$ cat config.mk
export PLATFORM = asap7
export DESIGN_NAME = vlc_manchester_tx_flat
export DESIGN_NICKNAME = d
export VERILOG_FILES = /design/src/rtl/vlc_pkg.sv /design/src/rtl/vlc_manchester_tx_if.sv /design/src/rtl/vlc_manchester_tx_half_bit_tick.sv /design/src/rtl/vlc_manchester_tx.sv /design/src/flat_wrapper.sv
export SDC_FILE = /design/constraint.sdc
export NUM_CORES = 1
export LEC_CHECK = 0
export BUFFER_PORTS_ARGS = -buffer_cell BUFx2_ASAP7_75t_R
export CAP_MARGIN = 15
export CELL_PAD_IN_SITES_DETAIL_PLACEMENT = 2
export CELL_PAD_IN_SITES_GLOBAL_PLACEMENT = 2
export CORE_MARGIN = 3
export CORE_UTILIZATION = 40
export CORNER = TC
export DETAILED_ROUTE_END_ITERATION = 16
export GPL_ROUTABILITY_DRIVEN = 0
export PLACE_DENSITY_LB_ADDON = 0.08
export SLEW_MARGIN = 20
export SYNTH_ARGS = -nofsm -noshare
export SYNTH_HDL_FRONTEND = slang
export SYNTH_SLANG_ARGS = --single-unit
$ cat constraint.sdc
# times in ps, capacitances in fF
create_clock -name aclk -period 400 [get_ports aclk]
set_input_delay 20 -clock aclk [delete_from_list [all_inputs] [get_ports aclk]]
set_output_delay 20 -clock aclk [all_outputs]
set_load 0.5 [all_outputs]
$ cat src/rtl/vlc_pkg.sv
// Shared definitions for the visible-light link transmitter and receiver.
package vlc_pkg;

  typedef enum logic [2:0] {
    ST_IDLE     = 3'd0,
    ST_PREAMBLE = 3'd1,
    ST_SFD      = 3'd2,
    ST_DATA     = 3'd3,
    ST_GAP      = 3'd4
  } tx_state_t;

  localparam logic [7:0] SFD_DEFAULT = 8'hD5;

  // Line level during the first half of a '1' bit; a '0' bit is the mirror image.
  localparam logic MANCH_ONE_FIRST_HALF = 1'b0;

  // Line level for a data bit in the given half (0 = first half, 1 = second half).
  function automatic logic manch_level(input logic data_bit, input logic second_half);
    return data_bit ^ second_half ^ ~MANCH_ONE_FIRST_HALF;
  endfunction

endpackage

$ cat src/rtl/vlc_manchester_tx_if.sv
// Payload byte stream into the Manchester transmitter.
interface vlc_manchester_tx_if;
  logic [7:0] s_tdata;
  logic       s_tvalid;
  logic       s_tready;
  logic       s_tlast;

  modport master (output s_tdata, output s_tvalid, output s_tlast, input  s_tready);
  modport slave  (input  s_tdata, input  s_tvalid, input  s_tlast, output s_tready);
endinterface

$ cat src/rtl/vlc_manchester_tx_half_bit_tick.sv
// Clock-enable divider: one-cycle tick every CYCLES aclk cycles, held at zero while cleared.
module half_bit_tick #(
  parameter int CYCLES = 3
) (
  input  logic aclk,
  input  logic reset,
  input  logic clr_i,
  output logic tick_o
);
  localparam int            CW       = $clog2(CYCLES);
  localparam logic [CW-1:0] CNT_LAST = CW'(CYCLES - 1);
  localparam logic [CW-1:0] CNT_ONE  = CW'(1);
  localparam logic [CW-1:0] CNT_ZERO = {CW{1'b0}};

  logic [CW-1:0] cnt_q, cnt_d;

  // Next count: zero while cleared, otherwise count up and wrap on the tick.
  always_comb begin
    cnt_d = cnt_q;
    if (clr_i) begin
      cnt_d = CNT_ZERO;
    end else if (cnt_q == CNT_LAST) begin
      cnt_d = CNT_ZERO;
    end else begin
      cnt_d = cnt_q + CNT_ONE;
    end
  end

  // Counter register with synchronous reset.
  always_ff @(posedge aclk) begin
    if (reset) begin
      cnt_q <= CNT_ZERO;
    end else begin
      cnt_q <= cnt_d;
    end
  end

  assign tick_o = (cnt_q == CNT_LAST);

endmodule

$ cat src/rtl/vlc_manchester_tx.sv
// Frame builder (preamble, SFD, payload, gap) and Manchester line encoder.
module vlc_manchester_tx
  import vlc_pkg::*;
#(
  parameter int         HALF_BIT_CYCLES = 3,
  parameter int         PREAMBLE_BITS   = 16,
  parameter logic [7:0] SFD             = SFD_DEFAULT,
  parameter int         GAP_BITS        = 4
) (
  input  logic               aclk,
  input  logic               reset,
  vlc_manchester_tx_if.slave bus,
  output logic               led_out,
  output logic               busy,
  output logic               underflow
);
  localparam int            PW       = $clog2(PREAMBLE_BITS + 1);
  localparam int            GW       = $clog2(2 * GAP_BITS);
  localparam logic [PW-1:0] PRE_LAST = PW'(PREAMBLE_BITS - 1);
  localparam logic [PW-1:0] PRE_ONE  = PW'(1);
  localparam logic [PW-1:0] PRE_ZERO = {PW{1'b0}};
  localparam logic [GW-1:0] GAP_LAST = GW'(2 * GAP_BITS - 1);
  localparam logic [GW-1:0] GAP_ONE  = GW'(1);
  localparam logic [GW-1:0] GAP_ZERO = {GW{1'b0}};

  tx_state_t     state_q, state_d;
  logic [PW-1:0] pre_cnt_q, pre_cnt_d;
  logic [2:0]    bit_cnt_q, bit_cnt_d;
  logic [GW-1:0] gap_cnt_q, gap_cnt_d;
  logic          half_q, half_d;
  logic [7:0]    shift_q, shift_d;
  logic [7:0]    hold_q, hold_d;
  logic          hold_last_q, hold_last_d;
  logic          cur_last_q, cur_last_d;
  logic          led_q, led_d;
  logic          busy_q, busy_d;
  logic          underflow_q, underflow_d;
  logic          ready_en_q;
  logic          tick_s, bit_end_s, ready_s, hs_s;

  half_bit_tick #(.CYCLES(HALF_BIT_CYCLES)) u_tick (
    .aclk   (aclk),
    .reset  (reset),
    .clr_i  (state_q == ST_IDLE),
    .tick_o (tick_s)
  );

  assign bit_end_s = tick_s & half_q;

  // Ready in IDLE and at a non-last byte boundary; never while in or just out of reset.
  always_comb begin
    ready_s = 1'b0;
    if (reset || !ready_en_q) begin
      ready_s = 1'b0;
    end else if (state_q == ST_IDLE) begin
      ready_s = 1'b1;
    end else if (state_q == ST_DATA && bit_end_s && bit_cnt_q == 3'd7 && !cur_last_q) begin
      ready_s = 1'b1;
    end else begin
      ready_s = 1'b0;
    end
  end

  assign bus.s_tready = ready_s;
  assign hs_s         = bus.s_tvalid & ready_s;

  // Frame sequencing: state, counters, shifter and hold register.
  always_comb begin
    state_d     = state_q;
    pre_cnt_d   = pre_cnt_q;
    bit_cnt_d   = bit_cnt_q;
    gap_cnt_d   = gap_cnt_q;
    shift_d     = shift_q;
    hold_d      = hold_q;
    hold_last_d = hold_last_q;
    cur_last_d  = cur_last_q;
    underflow_d = 1'b0;
    if (state_q == ST_IDLE) begin
      half_d = 1'b0;
    end else if (tick_s) begin
      half_d = ~half_q;
    end else begin
      half_d = half_q;
    end
    case (state_q)
      ST_IDLE: begin
        pre_cnt_d = PRE_ZERO;
        bit_cnt_d = 3'd0;
        gap_cnt_d = GAP_ZERO;
        if (hs_s) begin
          hold_d      = bus.s_tdata;
          hold_last_d = bus.s_tlast;
          state_d     = ST_PREAMBLE;
        end else begin
          state_d = ST_IDLE;
        end
      end
      ST_PREAMBLE: begin
        if (bit_end_s && pre_cnt_q == PRE_LAST) begin
          pre_cnt_d = PRE_ZERO;
          shift_d   = SFD;
          state_d   = ST_SFD;
        end else if (bit_end_s) begin
          pre_cnt_d = pre_cnt_q + PRE_ONE;
        end else begin
          pre_cnt_d = pre_cnt_q;
        end
      end
      ST_SFD: begin
        if (bit_end_s) begin
          bit_cnt_d = bit_cnt_q + 3'd1;
          if (bit_cnt_q == 3'd7) begin
            shift_d    = hold_q;
            cur_last_d = hold_last_q;
            state_d    = ST_DATA;
          end else begin
            shift_d = {shift_q[6:0], 1'b0};
          end
        end else begin
          shift_d = shift_q;
        end
      end
      ST_DATA: begin
        if (bit_end_s) begin
          bit_cnt_d = bit_cnt_q + 3'd1;
          if (bit_cnt_q != 3'd7) begin
            shift_d = {shift_q[6:0], 1'b0};
          end else if (cur_last_q) begin
            state_d = ST_GAP;
          end else if (bus.s_tvalid) begin
            shift_d    = bus.s_tdata;
            cur_last_d = bus.s_tlast;
          end else begin
            underflow_d = 1'b1;
            state_d     = ST_GAP;
          end
        end else begin
          shift_d = shift_q;
        end
      end
      ST_GAP: begin
        if (tick_s && gap_cnt_q == GAP_LAST) begin
          gap_cnt_d = GAP_ZERO;
          state_d   = ST_IDLE;
        end else if (tick_s) begin
          gap_cnt_d = gap_cnt_q + GAP_ONE;
        end else begin
          gap_cnt_d = gap_cnt_q;
        end
      end
      default: begin
        state_d = ST_IDLE;
      end
    endcase
  end

  // Line level and busy are derived from the upcoming state so the registers line up with it.
  always_comb begin
    led_d  = 1'b0;
    busy_d = (state_d != ST_IDLE);
    case (state_d)
      ST_PREAMBLE: led_d = manch_level(~pre_cnt_d[0], half_d);
      ST_SFD:      led_d = manch_level(shift_d[7], half_d);
      ST_DATA:     led_d = manch_level(shift_d[7], half_d);
      default:     led_d = 1'b0;
    endcase
  end

  // State and datapath registers with synchronous reset.
  always_ff @(posedge aclk) begin
    if (reset) begin
      state_q     <= ST_IDLE;
      pre_cnt_q   <= PRE_ZERO;
      bit_cnt_q   <= 3'd0;
      gap_cnt_q   <= GAP_ZERO;
      half_q      <= 1'b0;
      shift_q     <= 8'h00;
      hold_q      <= 8'h00;
      hold_last_q <= 1'b0;
      cur_last_q  <= 1'b0;
      led_q       <= 1'b0;
      busy_q      <= 1'b0;
      underflow_q <= 1'b0;
      ready_en_q  <= 1'b0;
    end else begin
      state_q     <= state_d;
      pre_cnt_q   <= pre_cnt_d;
      bit_cnt_q   <= bit_cnt_d;
      gap_cnt_q   <= gap_cnt_d;
      half_q      <= half_d;
      shift_q     <= shift_d;
      hold_q      <= hold_d;
      hold_last_q <= hold_last_d;
      cur_last_q  <= cur_last_d;
      led_q       <= led_d;
      busy_q      <= busy_d;
      underflow_q <= underflow_d;
      ready_en_q  <= 1'b1;
    end
  end

  assign led_out   = led_q;
  assign busy      = busy_q;
  assign underflow = underflow_q;

endmodule

$ cat src/flat_wrapper.sv
// flat-port wrapper written by rule: the top's interface ports become plain ports
module vlc_manchester_tx_flat import vlc_pkg::*;
#(
  parameter int         HALF_BIT_CYCLES = 3,
  parameter int         PREAMBLE_BITS   = 16,
  parameter logic [7:0] SFD             = SFD_DEFAULT,
  parameter int         GAP_BITS        = 4
)
  (aclk, reset, led_out, busy, underflow, bus_s_tdata, bus_s_tvalid, bus_s_tlast, bus_s_tready);
  vlc_manchester_tx_if bus_i ();
  input  logic aclk;
  input  logic reset;
  output logic led_out;
  output logic busy;
  output logic underflow;
  input wire logic [$bits(bus_i.s_tdata)-1:0] bus_s_tdata;
  input wire logic [$bits(bus_i.s_tvalid)-1:0] bus_s_tvalid;
  input wire logic [$bits(bus_i.s_tlast)-1:0] bus_s_tlast;
  output wire logic [$bits(bus_i.s_tready)-1:0] bus_s_tready;
  assign bus_i.s_tdata = bus_s_tdata;
  assign bus_i.s_tvalid = bus_s_tvalid;
  assign bus_i.s_tlast = bus_s_tlast;
  assign bus_s_tready = bus_i.s_tready;
  vlc_manchester_tx #(.HALF_BIT_CYCLES(HALF_BIT_CYCLES), .PREAMBLE_BITS(PREAMBLE_BITS), .SFD(SFD), .GAP_BITS(GAP_BITS)) u_core (.aclk(aclk), .reset(reset), .bus(bus_i), .led_out(led_out), .busy(busy), .underflow(underflow));
endmodule
== Word-level counts from Yosys, hierarchy flattened ==
Cells that the tools add are included.
W data, S select, Z words.
Cells by class
  $add $sub $neg: 4
  equality and inequality tests: 22
  multiplexer cells: 41
  bitwise gates (word level): 10
  reductions and logical operators: 25
Operators with widths (number)
  $mux W8: 7
  $mux W3: 11
  $pmux W8 S3: 1
  $pmux W3 S5: 1
  $mux W1: 14
  $eq A3 B2 Y1 const B: 4
  $pmux W3 S2: 2
  $mux W5: 2
  $ne A2 B1 Y1 const B: 5
  $pmux W5 S2: 1
  $eq A3 B3 Y1 const B: 3
  $ne A3 B3 Y1 const B: 3
  $reduce_and A2 Y1: 4
  $reduce_bool A2 Y1: 4
  $add A3 B1 Y3 const B: 2
  $eq A3 B1 Y1 const B: 2
  $ne A3 B1 Y1 const B: 2
  $not A1 Y1: 6
  $reduce_and A6 Y1: 1
  $reduce_bool A3 Y1: 2
  $add A5 B1 Y5 const B: 1
  $eq A5 B4 Y1 const B: 1
  $logic_and A1 B1 Y1: 5
  $reduce_and A5 Y1: 1
  other kinds (12): 17
Word-level totals
  register bits after elaboration: 39
  bits of input ports: 12
  output and inout bits: 4
  logic and storage cells: 118

== Depth between registers and ports, before layout ==
Gate-level depths: netlist of run 1.
  depth in word-level cells: 14
  mapped depth: 9
  mapped depth without buffers: 7

== Modules after synthesis ==
Synthesis of run 1 repeated with hierarchy kept, for this count alone.
Unflattened totals
  cells, all modules: 228
  area total of the unflattened synthesis: 30.224 sq um
Modules (own cells, without submodules)
  vlc_manchester_tx: instances 1, cells each 221, area each 29.160 sq um, seq. area each 10.789 sq um
  half_bit_tick: instances 1, cells each 7, area each 1.064 sq um, seq. area each 0.583 sq um

== Worst setup path after synthesis of run 1 ==
OpenSTA, ideal clock, no wires.
  path kind: register -> register
  from: register u_core.u_tick.cnt_q[0]
  to: register u_core.shift_q[2]
  setup time: 20.9 ps
  arrival: 273.2 ps
  required time: 379.1 ps
  path slack: 105.9 ps
  stages on the path, launching flop included: 10
  buffers on the path: 3
  clock period less this slack: 294.1 ps
  cell sequence: DFFHQNx1 > BUFx4f > INVx3 > OR5x1 > BUFx3 > OR2x2 > BUFx4f > OA21x2 > OA211x2 > AOI211x1
On the way
  word-level cells in the longest chain between the ends: 5
  elaborated cells on any way between the ends: 7
  those cells by class: eq/ne (4); bitwise (1); reduce/logical (2)
Ends and longest elaborated chain
  from (decl): RTL line vlc_manchester_tx_half_bit_tick.sv:15  | logic [CW-1:0] cnt_q, cnt_d;
  from (signal assigned): RTL line vlc_manchester_tx_half_bit_tick.sv:34  | cnt_q <= cnt_d;
  $eq A2 B2 Y1 *: RTL line vlc_manchester_tx_half_bit_tick.sv:38  | assign tick_o = (cnt_q == CNT_LAST);
  $and A1 B1 Y1 *: RTL line vlc_manchester_tx.sv:48  | assign bit_end_s = tick_s & half_q;
  $logic_and A1 B1 Y1: RTL line vlc_manchester_tx.sv:99  | if (bit_end_s && pre_cnt_q == PRE_LAST) begin
  $ne A2 B1 Y1 (no source line)
  $reduce_and A6 Y1 (no source line) *
  to (signal assigned): RTL line vlc_manchester_tx.sv:191  | shift_q <= shift_d;
  to (decl): RTL line vlc_manchester_tx.sv:31  | logic [7:0] shift_q, shift_d;
Mark *: on every way between the ends. The rest lies on a longest branch, timed or not.
A chain may end at the register's enable or synchronous reset.

== Worst setup path after layout of run 1 ==
  from: register u_core.u_tick.cnt_q[1]
  to: register u_core.shift_q[6]
The elaborated chain is that of the path after synthesis.

==> impl_metrics.tcl, run 1 <==
set metrics [dict create \
    power_density_mw_per_mm2 5580 \
    drv_cap 0 \
    dieWidth_um 14.8 \
    fillers 484 \
    cts_sinks 39 \
    cts_buffers 5 \
    diodes 0 \
    cts_tree "built" \
    end_kind "register" \
    clockRootBuffer "BUFx2" \
    final_nets 276 \
    synth_top_area_share_pct 36.5 \
    ant_nets 0 \
    arrival_ps 369 \
    grt-ovfl-total 0 \
    synth_fp_nets 256 \
    skew_ps 5.65 \
    min_from "bus_s_tdata[6]" \
    post-route-period-util_pct 83.1 \
    cts_resized 0 \
    critical-path-top-delay-family "simple AND/OR/NAND/NOR gates" \
    finish.utilization_pct 46.6 \
    setup_violations 0 \
    cp_num_cells 6 \
    slowest_delay_ps 82 \
    cts_buffer_depth 2 \
    synth_common_cells "39 x DFFHQNx1, 24 x OR3x1, 22 x INVx1" \
    synth_cell_types 33 \
    grt_pass1_wl_um 1130 \
    first_global_vias 2205 \
    row_count 31 \
    vias 2186 \
    yosysTopAreaCell "DFFHQNx1" \
    dieArea_um2 220 \
    drive_above_1_share_pct 30.8 \
    path_clk_slew_ps 34 \
    period_needed_ps 332 \
    path_buf_inv 1 \
    synthFlopType "DFFHQNx1" \
    crit_fanout 11 \
    cts_setup_buffers 0 \
    status "finished, final reports clean" \
    ioPinCount 16 \
    start_kind "register" \
    area_growth_pct 9.56 \
    drcViolationCount 0 \
    crit_chain "INVx2, AND3x1, AND4x1, NAND2x1, OA211x2, AOI211x1" \
    grt_setup_unrepaired "false" \
    rr_worst_depth 6 \
    worst_pin_slew_ps 85.2 \
    ctsHoldBuffers 11 \
    maxSlewHeadroom_pct 73.4 \
    drtPass1Iterations 4 \
    crit_slowest_cell "DFFHQNx1" \
    worstHoldPathType "in -> reg" \
    die_h_um 14.8 \
    fmax_mhz 3010 \
    grt_max_degree 19 \
    timing.rr.start "u_core.u_tick.cnt_q[1]" \
    final_max_slew_viol_count 0 \
    routedWlPerCell_um 2.17 \
    cp.required_ps 437 \
    wirelength_um 704 \
    ys.warnings.count 1 \
    syn_area_um2 31.1 \
    ys_seq_area_share_pct 36.5 \
    hold_viol 0 \
    grt_usage_pct 3.85 \
    drt_iter0_drc 63 \
    yosysMostFrequentCell "DFFHQNx1" \
    via_per_inst 6.73 \
    core_um2 73.2 \
    ir_drop_uv 1230 \
    synthTopCellsByArea "DFFHQNx1 37%, OR3x1 6.7%, AO21x1 4.5%" \
    clk_latency_ps 53 \
    ys_seq_elements 39 \
    crit_type "reg -> reg" \
    h-tree-depth 2 \
    synthCells 244 \
    power.leakage_nw 30.5 \
    finalSetupTns_ps 0 \
    startpoint "u_core.u_tick.cnt_q[1]" \
    synthArstFlopShare_pct 0 \
    min_path_cells 3 \
    io_buffer_count 15 \
    avgSynthCellArea_um2 0.128 \
    initial_core_util_pct 42.5 \
    dpl.hpwl_um 527 \
]
-- placed cells by master, fill, tap and decap left out, drive strengths merged, types with 7 or more instances in the layout --
cell type and instances:
DFFHQN 39, BUF 36, INV 28, OR3 24
AO21 16, AND3 13, NAND2 13, OA211 10
OA21 9, OR4 9, AOI21 9, AND2 8
OAI21 7
-- layout make-up --
| class | instances | area (µm²) | area share [%] |
|---|---|---|---|
| Clock buffer | 6 | 0.437 | 1.28 |
| Inverter | 28 | 1.33 | 3.89 |
| Multi-Input combinational cell | 160 | 16.9 | 49.6 |
| Sequential cell | 39 | 11.4 | 33.3 |
| Tap cell | 62 | 1.81 | 5.30 |
| Timing Repair Buffer | 30 | 2.25 | 6.58 |
-- worst register-to-register path, stage by stage, from the launching register on --
cell	delay [ps]
DFFHQNx1	82
INVx2	30
AND3x1	64
AND4x1	72
NAND2x1	15
OA211x2	40
AOI211x1	15
-- registers in the layout, indices dropped and copies added, names as in the netlist --
signal               count
u_core.bit_cnt_q         3
u_core.busy              1
u_core.cur_last_q        1
u_core.gap_cnt_q         3
u_core.half_q            1
u_core.hold_last_q       1
u_core.hold_q            8
u_core.led_out           1
u_core.pre_cnt_q         5
u_core.ready_en_q        1
u_core.shift_q           8
u_core.state_q           3
u_core.u_tick.cnt_q      2
u_core.underflow         1
-- logic make-up after synthesis --
group	count (synthesis)	share of synthesized area, %
compound gates	63	24.3
xor+xnor	2	1.03
buf+inv	45	9.13
flops	39	36.5
simple gates	95	29.0
-- layer usage --
layer	share of wire [%]	GRT usage, %	wire (µm)	vias to the layer above
M1	-	-	-	902
M2	45	8.84	316	1219
M3	48	7.50	336	54
M4	4.3	1.15	30	11
M5	3.1	1.12	22	0
M6	0	0	0	0
M7	0	0	0	-
-- metrics by stage --
| step | cells | hold slack, ps | setup slack (ps) | total power (W) | area (µm²) |
|---|---|---|---|---|---|
| floorplan | 244 | 28.2 | 106 | 0.000138 | 31.1 |
| global placement | 308 | 47.5 | 73.8 | 0.000143 | 32.9 |
| detailed placement | 308 | 47.4 | 71.1 | 0.000143 | 32.9 |
| CTS | 325 | 1.36 | 68.4 | 0.000192 | 34.1 |
| global route | 325 | 0.00824 | 54.2 | 0.000196 | 34.1 |
| finish | 325 | 2.91 | 67.7 | 0.000190 | 34.1 |
-- worst paths after layout --
path | end | slack (ps)
worst max register to register | u_core.shift_q[6] | 68
worst min-delay path | u_core.hold_q[6] | 3
worst min register to register | u_core.cur_last_q | 59
worst max-delay path | u_core.shift_q[6] | 68
-- power by group --
| group | leakage, nW | internal [W] | switching (W) |
|---|---|---|---|
| registers | 8.60 | 0.000118 | 0.00000221 |
| logic | 21.5 | 0.00000861 | 0.0000102 |
| clock network | 0.409 | 0.0000153 | 0.0000357 |
No activity file was read; power rests on OpenSTA's default activity.
==> run 2, diff against run 1 <==
==> constraint.sdc (replaced) <==
# times in ps, capacitances in fF
create_clock -name aclk -period 310 [get_ports aclk]
set_input_delay 15.5 -clock aclk [delete_from_list [all_inputs] [get_ports aclk]]
set_output_delay 15.5 -clock aclk [all_outputs]
set_load 0.5 [all_outputs]
==> impl_metrics.tcl, run 2 (same netlist as run 1, synthesis figures left out) <==
set metrics [dict create \
    routedWlPerCell_um 2.11 \
    clockRootBuffer "BUFx2" \
    path_clk_slew_ps 38 \
    arrival_ps 285 \
    drv_cap 0 \
    post-route-period-util_pct 96.9 \
    drtPass1Iterations 2 \
    worst_pin_slew_ps 81.6 \
    layout_commonest_cell "BUFx2" \
    dieWidth_um 14.8 \
    largest_registers "u_core.hold_q x8, u_core.shift_q x8, u_core.pre_cnt_q x5" \
    cts_sinks 39 \
    cts_buffer_depth 2 \
    power_density_mw_per_mm2 7210 \
    crit_chain "INVx1, AND3x1, AND4x1, OA21x2, BUFx2" \
    core_um2 73.2 \
    end_kind "output pin" \
    maxSlewHeadroom_pct 74.5 \
    drcViolationCount 0 \
    start_kind "register" \
    final_cell_mix "40 x BUFx2, 38 x DFFHQNx1, 24 x OR3x1" \
    ant_nets 0 \
    drive_above_1_share_pct 37.6 \
    drt_iter0_drc 45 \
    grt_usage_pct 3.94 \
    grt_pass1_wl_um 1170 \
    crit_fanout 9 \
    path_buf_inv 2 \
    wirelength_um 741 \
    place_inst 320 \
    ioPinCount 16 \
    dpl.hpwl_um 537 \
    worstHoldPathType "in -> reg" \
    fmax_mhz 3330 \
    power.leakage_nw 34.8 \
    vias 2381 \
    final_cells 352 \
    dieArea_um2 220 \
    row_count 31 \
    crit_type "reg -> out" \
    h-tree-depth 2 \
    place_ws_ps 17.2 \
    die_h_um 14.8 \
    final_max_slew_viol_count 0 \
    area_growth_pct 17.0 \
    first_global_vias 2294 \
    io_buffer_count 15 \
    initial_core_util_pct 42.5 \
    via_per_inst 6.76 \
    ir_drop_uv 1600 \
    skew_ps 5.53 \
    slowest_delay_ps 86 \
    final_nets 301 \
    min_path_cells 3 \
    cp_num_cells 5 \
    grt-ovfl-total 0 \
    setup_violations 0 \
    cp.required_ps 295 \
    finish.utilization_pct 49.7 \
    critical-path-top-delay-family "flip-flops" \
    grt_max_degree 22 \
    cts_buffers 5 \
    crit_slowest_cell "DFFHQNx1" \
    cts_tree "built" \
    period_needed_ps 300 \
    hold_viol 0 \
    rr_worst_depth 6 \
    status "finished, final reports clean" \
    diodes 0 \
    timing.final.ws_setup_ps 9.60 \
    clk_latency_ps 55 \
    fillers 498 \
]
==> run 2: where the power goes <==
part	leakage, nW	switching (W)	total [W]	internal, W
registers	8.65	0.00000280	0.000155	0.000152
logic	25.5	0.0000139	0.0000267	0.0000128
clock network	0.682	0.0000494	0.0000807	0.0000312
==> run 2: worst paths after layout <==
kind,from,end,slack (ps)
worst min register to register,u_core.hold_last_q,u_core.cur_last_q,58
worst max-delay path,u_core.state_q[1],bus_s_tready,10
worst min-delay path,bus_s_tvalid,u_core.underflow,2
worst max register to register,u_core.bit_cnt_q[0],u_core.led_out,10
==> run 2: through the flow <==
stage / TNS (ps) / power, W / instance area, µm² / hold slack, ps
after global routing: -3.52 / 0.000271 / 36.4 / 0.571
final: 0 / 0.000263 / 36.4 / 2.08
after floorplan: 0 / 0.000178 / 31.1 / 23.7
after CTS: 0 / 0.000265 / 36.0 / 0.686
after global placement: 0 / 0.000184 / 33.9 / 43.1
after detailed placement: 0 / 0.000184 / 33.9 / 42.9
==> run 2: area by class of cell <==
class | instances | area, µm² | share of cell area (%)
Multi-Input combinational cell | 160 | 16.9 | 46.4
Inverter | 28 | 1.33 | 3.64
Sequential cell | 39 | 11.4 | 31.3
Tap cell | 62 | 1.81 | 4.96
Timing Repair Buffer | 55 | 4.32 | 11.8
Clock buffer | 8 | 0.671 | 1.84
==> run 2: layer usage <==
layer	part of all wire (%)	wire length (µm)	GRT usage, %
M2	46	340	9.27
M3	48	355	7.78
M4	4.6	34	1.19
M5	1.3	10	0.727
M6	0	0	0
M7	0	0	0
==> run 2: timing repair <==
item	4_1_cts	5_1_grt
gates resized for setup	1	0
endpoints found under the hold margin	13	0
setup buffers	0	5
endpoints found under the setup margin	1	1
hold buffers	19	0
==> run 2: worst register-to-register path, stage delays in order (launching register included) <==
cell	delay, ps
DFFHQNx1	78
OR3x1	56
OR2x2	35
OA21x2	25
OR4x1	47
AO31x2	24
OA211x2	34
==> run 3, diff against run 2 <==
--- a/config.mk
+++ b/config.mk
@@ -5,12 +5,13 @@
 export SDC_FILE = /design/constraint.sdc
 export NUM_CORES = 1
 export LEC_CHECK = 0
+export ABC_AREA = 1
 export BUFFER_PORTS_ARGS = -buffer_cell BUFx2_ASAP7_75t_R
 export CAP_MARGIN = 15
 export CELL_PAD_IN_SITES_DETAIL_PLACEMENT = 2
 export CELL_PAD_IN_SITES_GLOBAL_PLACEMENT = 2
 export CORE_MARGIN = 3
-export CORE_UTILIZATION = 40
+export CORE_UTILIZATION = 39
 export CORNER = TC
 export DETAILED_ROUTE_END_ITERATION = 16
 export GPL_ROUTABILITY_DRIVEN = 0
==> impl_metrics.tcl, run 3 <==
set metrics [dict create \
    status "finished, final reports clean" \
    dieWidth_um 15.0 \
    yosysMostFrequentCell "INVx1" \
    final_max_slew_viol_count 0 \
    largest_registers "u_core.hold_q x8, u_core.shift_q x8, u_core.pre_cnt_q x5" \
    finalSetupTns_ps 0 \
    io_buffer_count 15 \
    startpoint "u_core.state_q[1]" \
    crit_fanout 5 \
    synth_cell_types 28 \
    m3_usage_pct 7.73 \
    hold_viol 0 \
    min_from "bus_s_tdata[7]" \
    ant_nets 0 \
    grt-busiest-layer "M2" \
    crit_type "reg -> out" \
    final_cell_mix "44 x INVx1, 39 x DFFHQNx1, 36 x BUFx2" \
    cts_sinks 39 \
    min_path_cells 3 \
    row_count 32 \
    drtPass1Iterations 2 \
    setup_violations 0 \
    routedWlPerCell_um 1.90 \
    diodes 0 \
    via_per_inst 6.03 \
    layout_commonest_cell "INVx1" \
    cts_tree "built" \
    drive_above_1_share_pct 30.3 \
    synthTopCellsByArea "DFFHQNx1 36%, AOI21x1 8.6%, NOR2x1 6.7%" \
    h-tree-depth 2 \
    ioPinCount 16 \
    cts_buffer_depth 2 \
    use_m2_pct 8.15 \
    wirelength_um 701 \
    power.leakage_nw 32.6 \
    clk_latency_ps 55 \
    rr_worst_depth 9 \
    ys_seq_area_share_pct 36.4 \
    drcViolationCount 0 \
    clockRootBuffer "BUFx2" \
    synthArstFlopShare_pct 0 \
    avgSynthCellArea_um2 0.121 \
    core_um2 77.0 \
    end_kind "output pin" \
    maxSlewHeadroom_pct 79.9 \
    drv_cap 0 \
    synth_common_cells "44 x INVx1, 39 x DFFHQNx1, 24 x NOR2x1" \
    initial_core_util_pct 40.6 \
    final_nets 316 \
    synth_fp_nets 270 \
    grt-ovfl-total 0 \
    cp.required_ps 295 \
    ys_seq_elements 39 \
    cts_buffers 5 \
    worst_pin_slew_ps 64.3 \
    vias 2220 \
    use_m4_pct 1.80 \
    skew_ps 5.65 \
    synthCells 258 \
    drt_iter0_drc 22 \
    grt_max_degree 13 \
    finish.utilization_pct 48.0 \
    dieArea_um2 224 \
    fmax_mhz 3380 \
    die_h_um 15.0 \
    worstHoldPathType "in -> reg" \
    first_global_vias 2244 \
    arrival_ps 281 \
    grt_setup_unrepaired "false" \
    path_clk_slew_ps 36 \
    grt_usage_pct 3.87 \
    ys.warnings.count 1 \
    ir_drop_uv 1500 \
    synthFlopType "DFFHQNx1" \
    dpl.hpwl_um 547 \
    area_growth_pct 18.2 \
    timing.rr.start "u_core.half_q" \
    power_density_mw_per_mm2 7280 \
    post-route-period-util_pct 95.5 \
    start_kind "register" \
    yosysTopAreaCell "DFFHQNx1" \
    period_needed_ps 296 \
    syn_area_um2 31.3 \
    grt_pass1_wl_um 1130 \
    synth_top_area_share_pct 36.4 \
]
[run 3: cell count changes in the layout (fill, tap and decap cells not counted), sizes merged, moves of 8 or more]
cell   change
INV       +24
OR3       -18
AOI21     +14
BUF       -13
NOR2      +22
NAND2     +10
OR4        -8
[run 3: layout make-up]
class	count	area (µm²)
clock buffer	7	0.685
sequential	39	11.4
fill	546	40.0
inverter	52	2.45
tap	64	1.87
multi-input combinational	163	17.3
timing repair buffer	43	3.31
[run 3: kinds of logic (layout without fill, tap and decap cells)]
kind of cell | Yosys count | count (layout) | share of synthesized area (%)
buffers and inverters | 56 | 102 | 8.77
flip-flops | 39 | 39 | 36.4
AND/OR/NAND/NOR | 95 | 95 | 30.1
AO/OA/AOI/OAI | 68 | 68 | 24.8
[run 3: routing by layer]
layer	wire length [µm]	part of all wire [%]	vias to the layer above
M7	0	0	-
M4	51	7.3	11
M2	303	43	1228
M1	-	-	927
M6	0	0	0
M3	329	47	54
M5	15	2.1	0
[run 3: path summary, 6_finish.rpt]
path,endpoint,slack (ps)
max,bus_s_tready,14
min,u_core.hold_q[7],6
max reg2reg,u_core.led_out,23
min reg2reg,u_core.hold_last_q,51
[run 3: report_power, final]
group | switching [W] | total, W | leakage, nW | internal (W)
clock | 0.0000496 | 0.0000854 | 0.784 | 0.0000358
sequential | 0.00000203 | 0.000155 | 8.60 | 0.000152
combinational | 0.0000166 | 0.0000290 | 23.3 | 0.0000123
[run 3: metrics by stage]
stage | instance area, µm² | hold slack, ps | total power, W | worst slack (ps) | cells
5_1_grt | 36.9 | 1.56 | 0.000276 | 2.30 | 368
6_report | 36.9 | 6.37 | 0.000269 | 13.8 | 368
3_3_place_gp | 34.5 | 41.9 | 0.000187 | 26.3 | 339
4_1_cts | 36.6 | 4.25 | 0.000270 | 2.72 | 365
3_5_place_dp | 34.5 | 42.8 | 0.000187 | 24.3 | 339
2_1_floorplan | 31.3 | 23.7 | 0.000180 | 47.2 | 258
[run 3: repair_timing]
action / CTS / global route
gates resized for setup: 1 / 1
cloned: 0 / 0
pin swaps: 0 / 1
hold buffers: 16 / 0
endpoints found under the hold margin: 19 / 0
setup buffers: 3 / 3
endpoints found under the setup margin: 1 / 1
[run 3: worst max-delay path, cell delays in order (launching register included)]
cell	delay [ps]
DFFHQNx1	72
INVx2	15
NAND2x2	22
NOR2x1	27
AND3x1	34
OA211x2	35
BUFx2	20
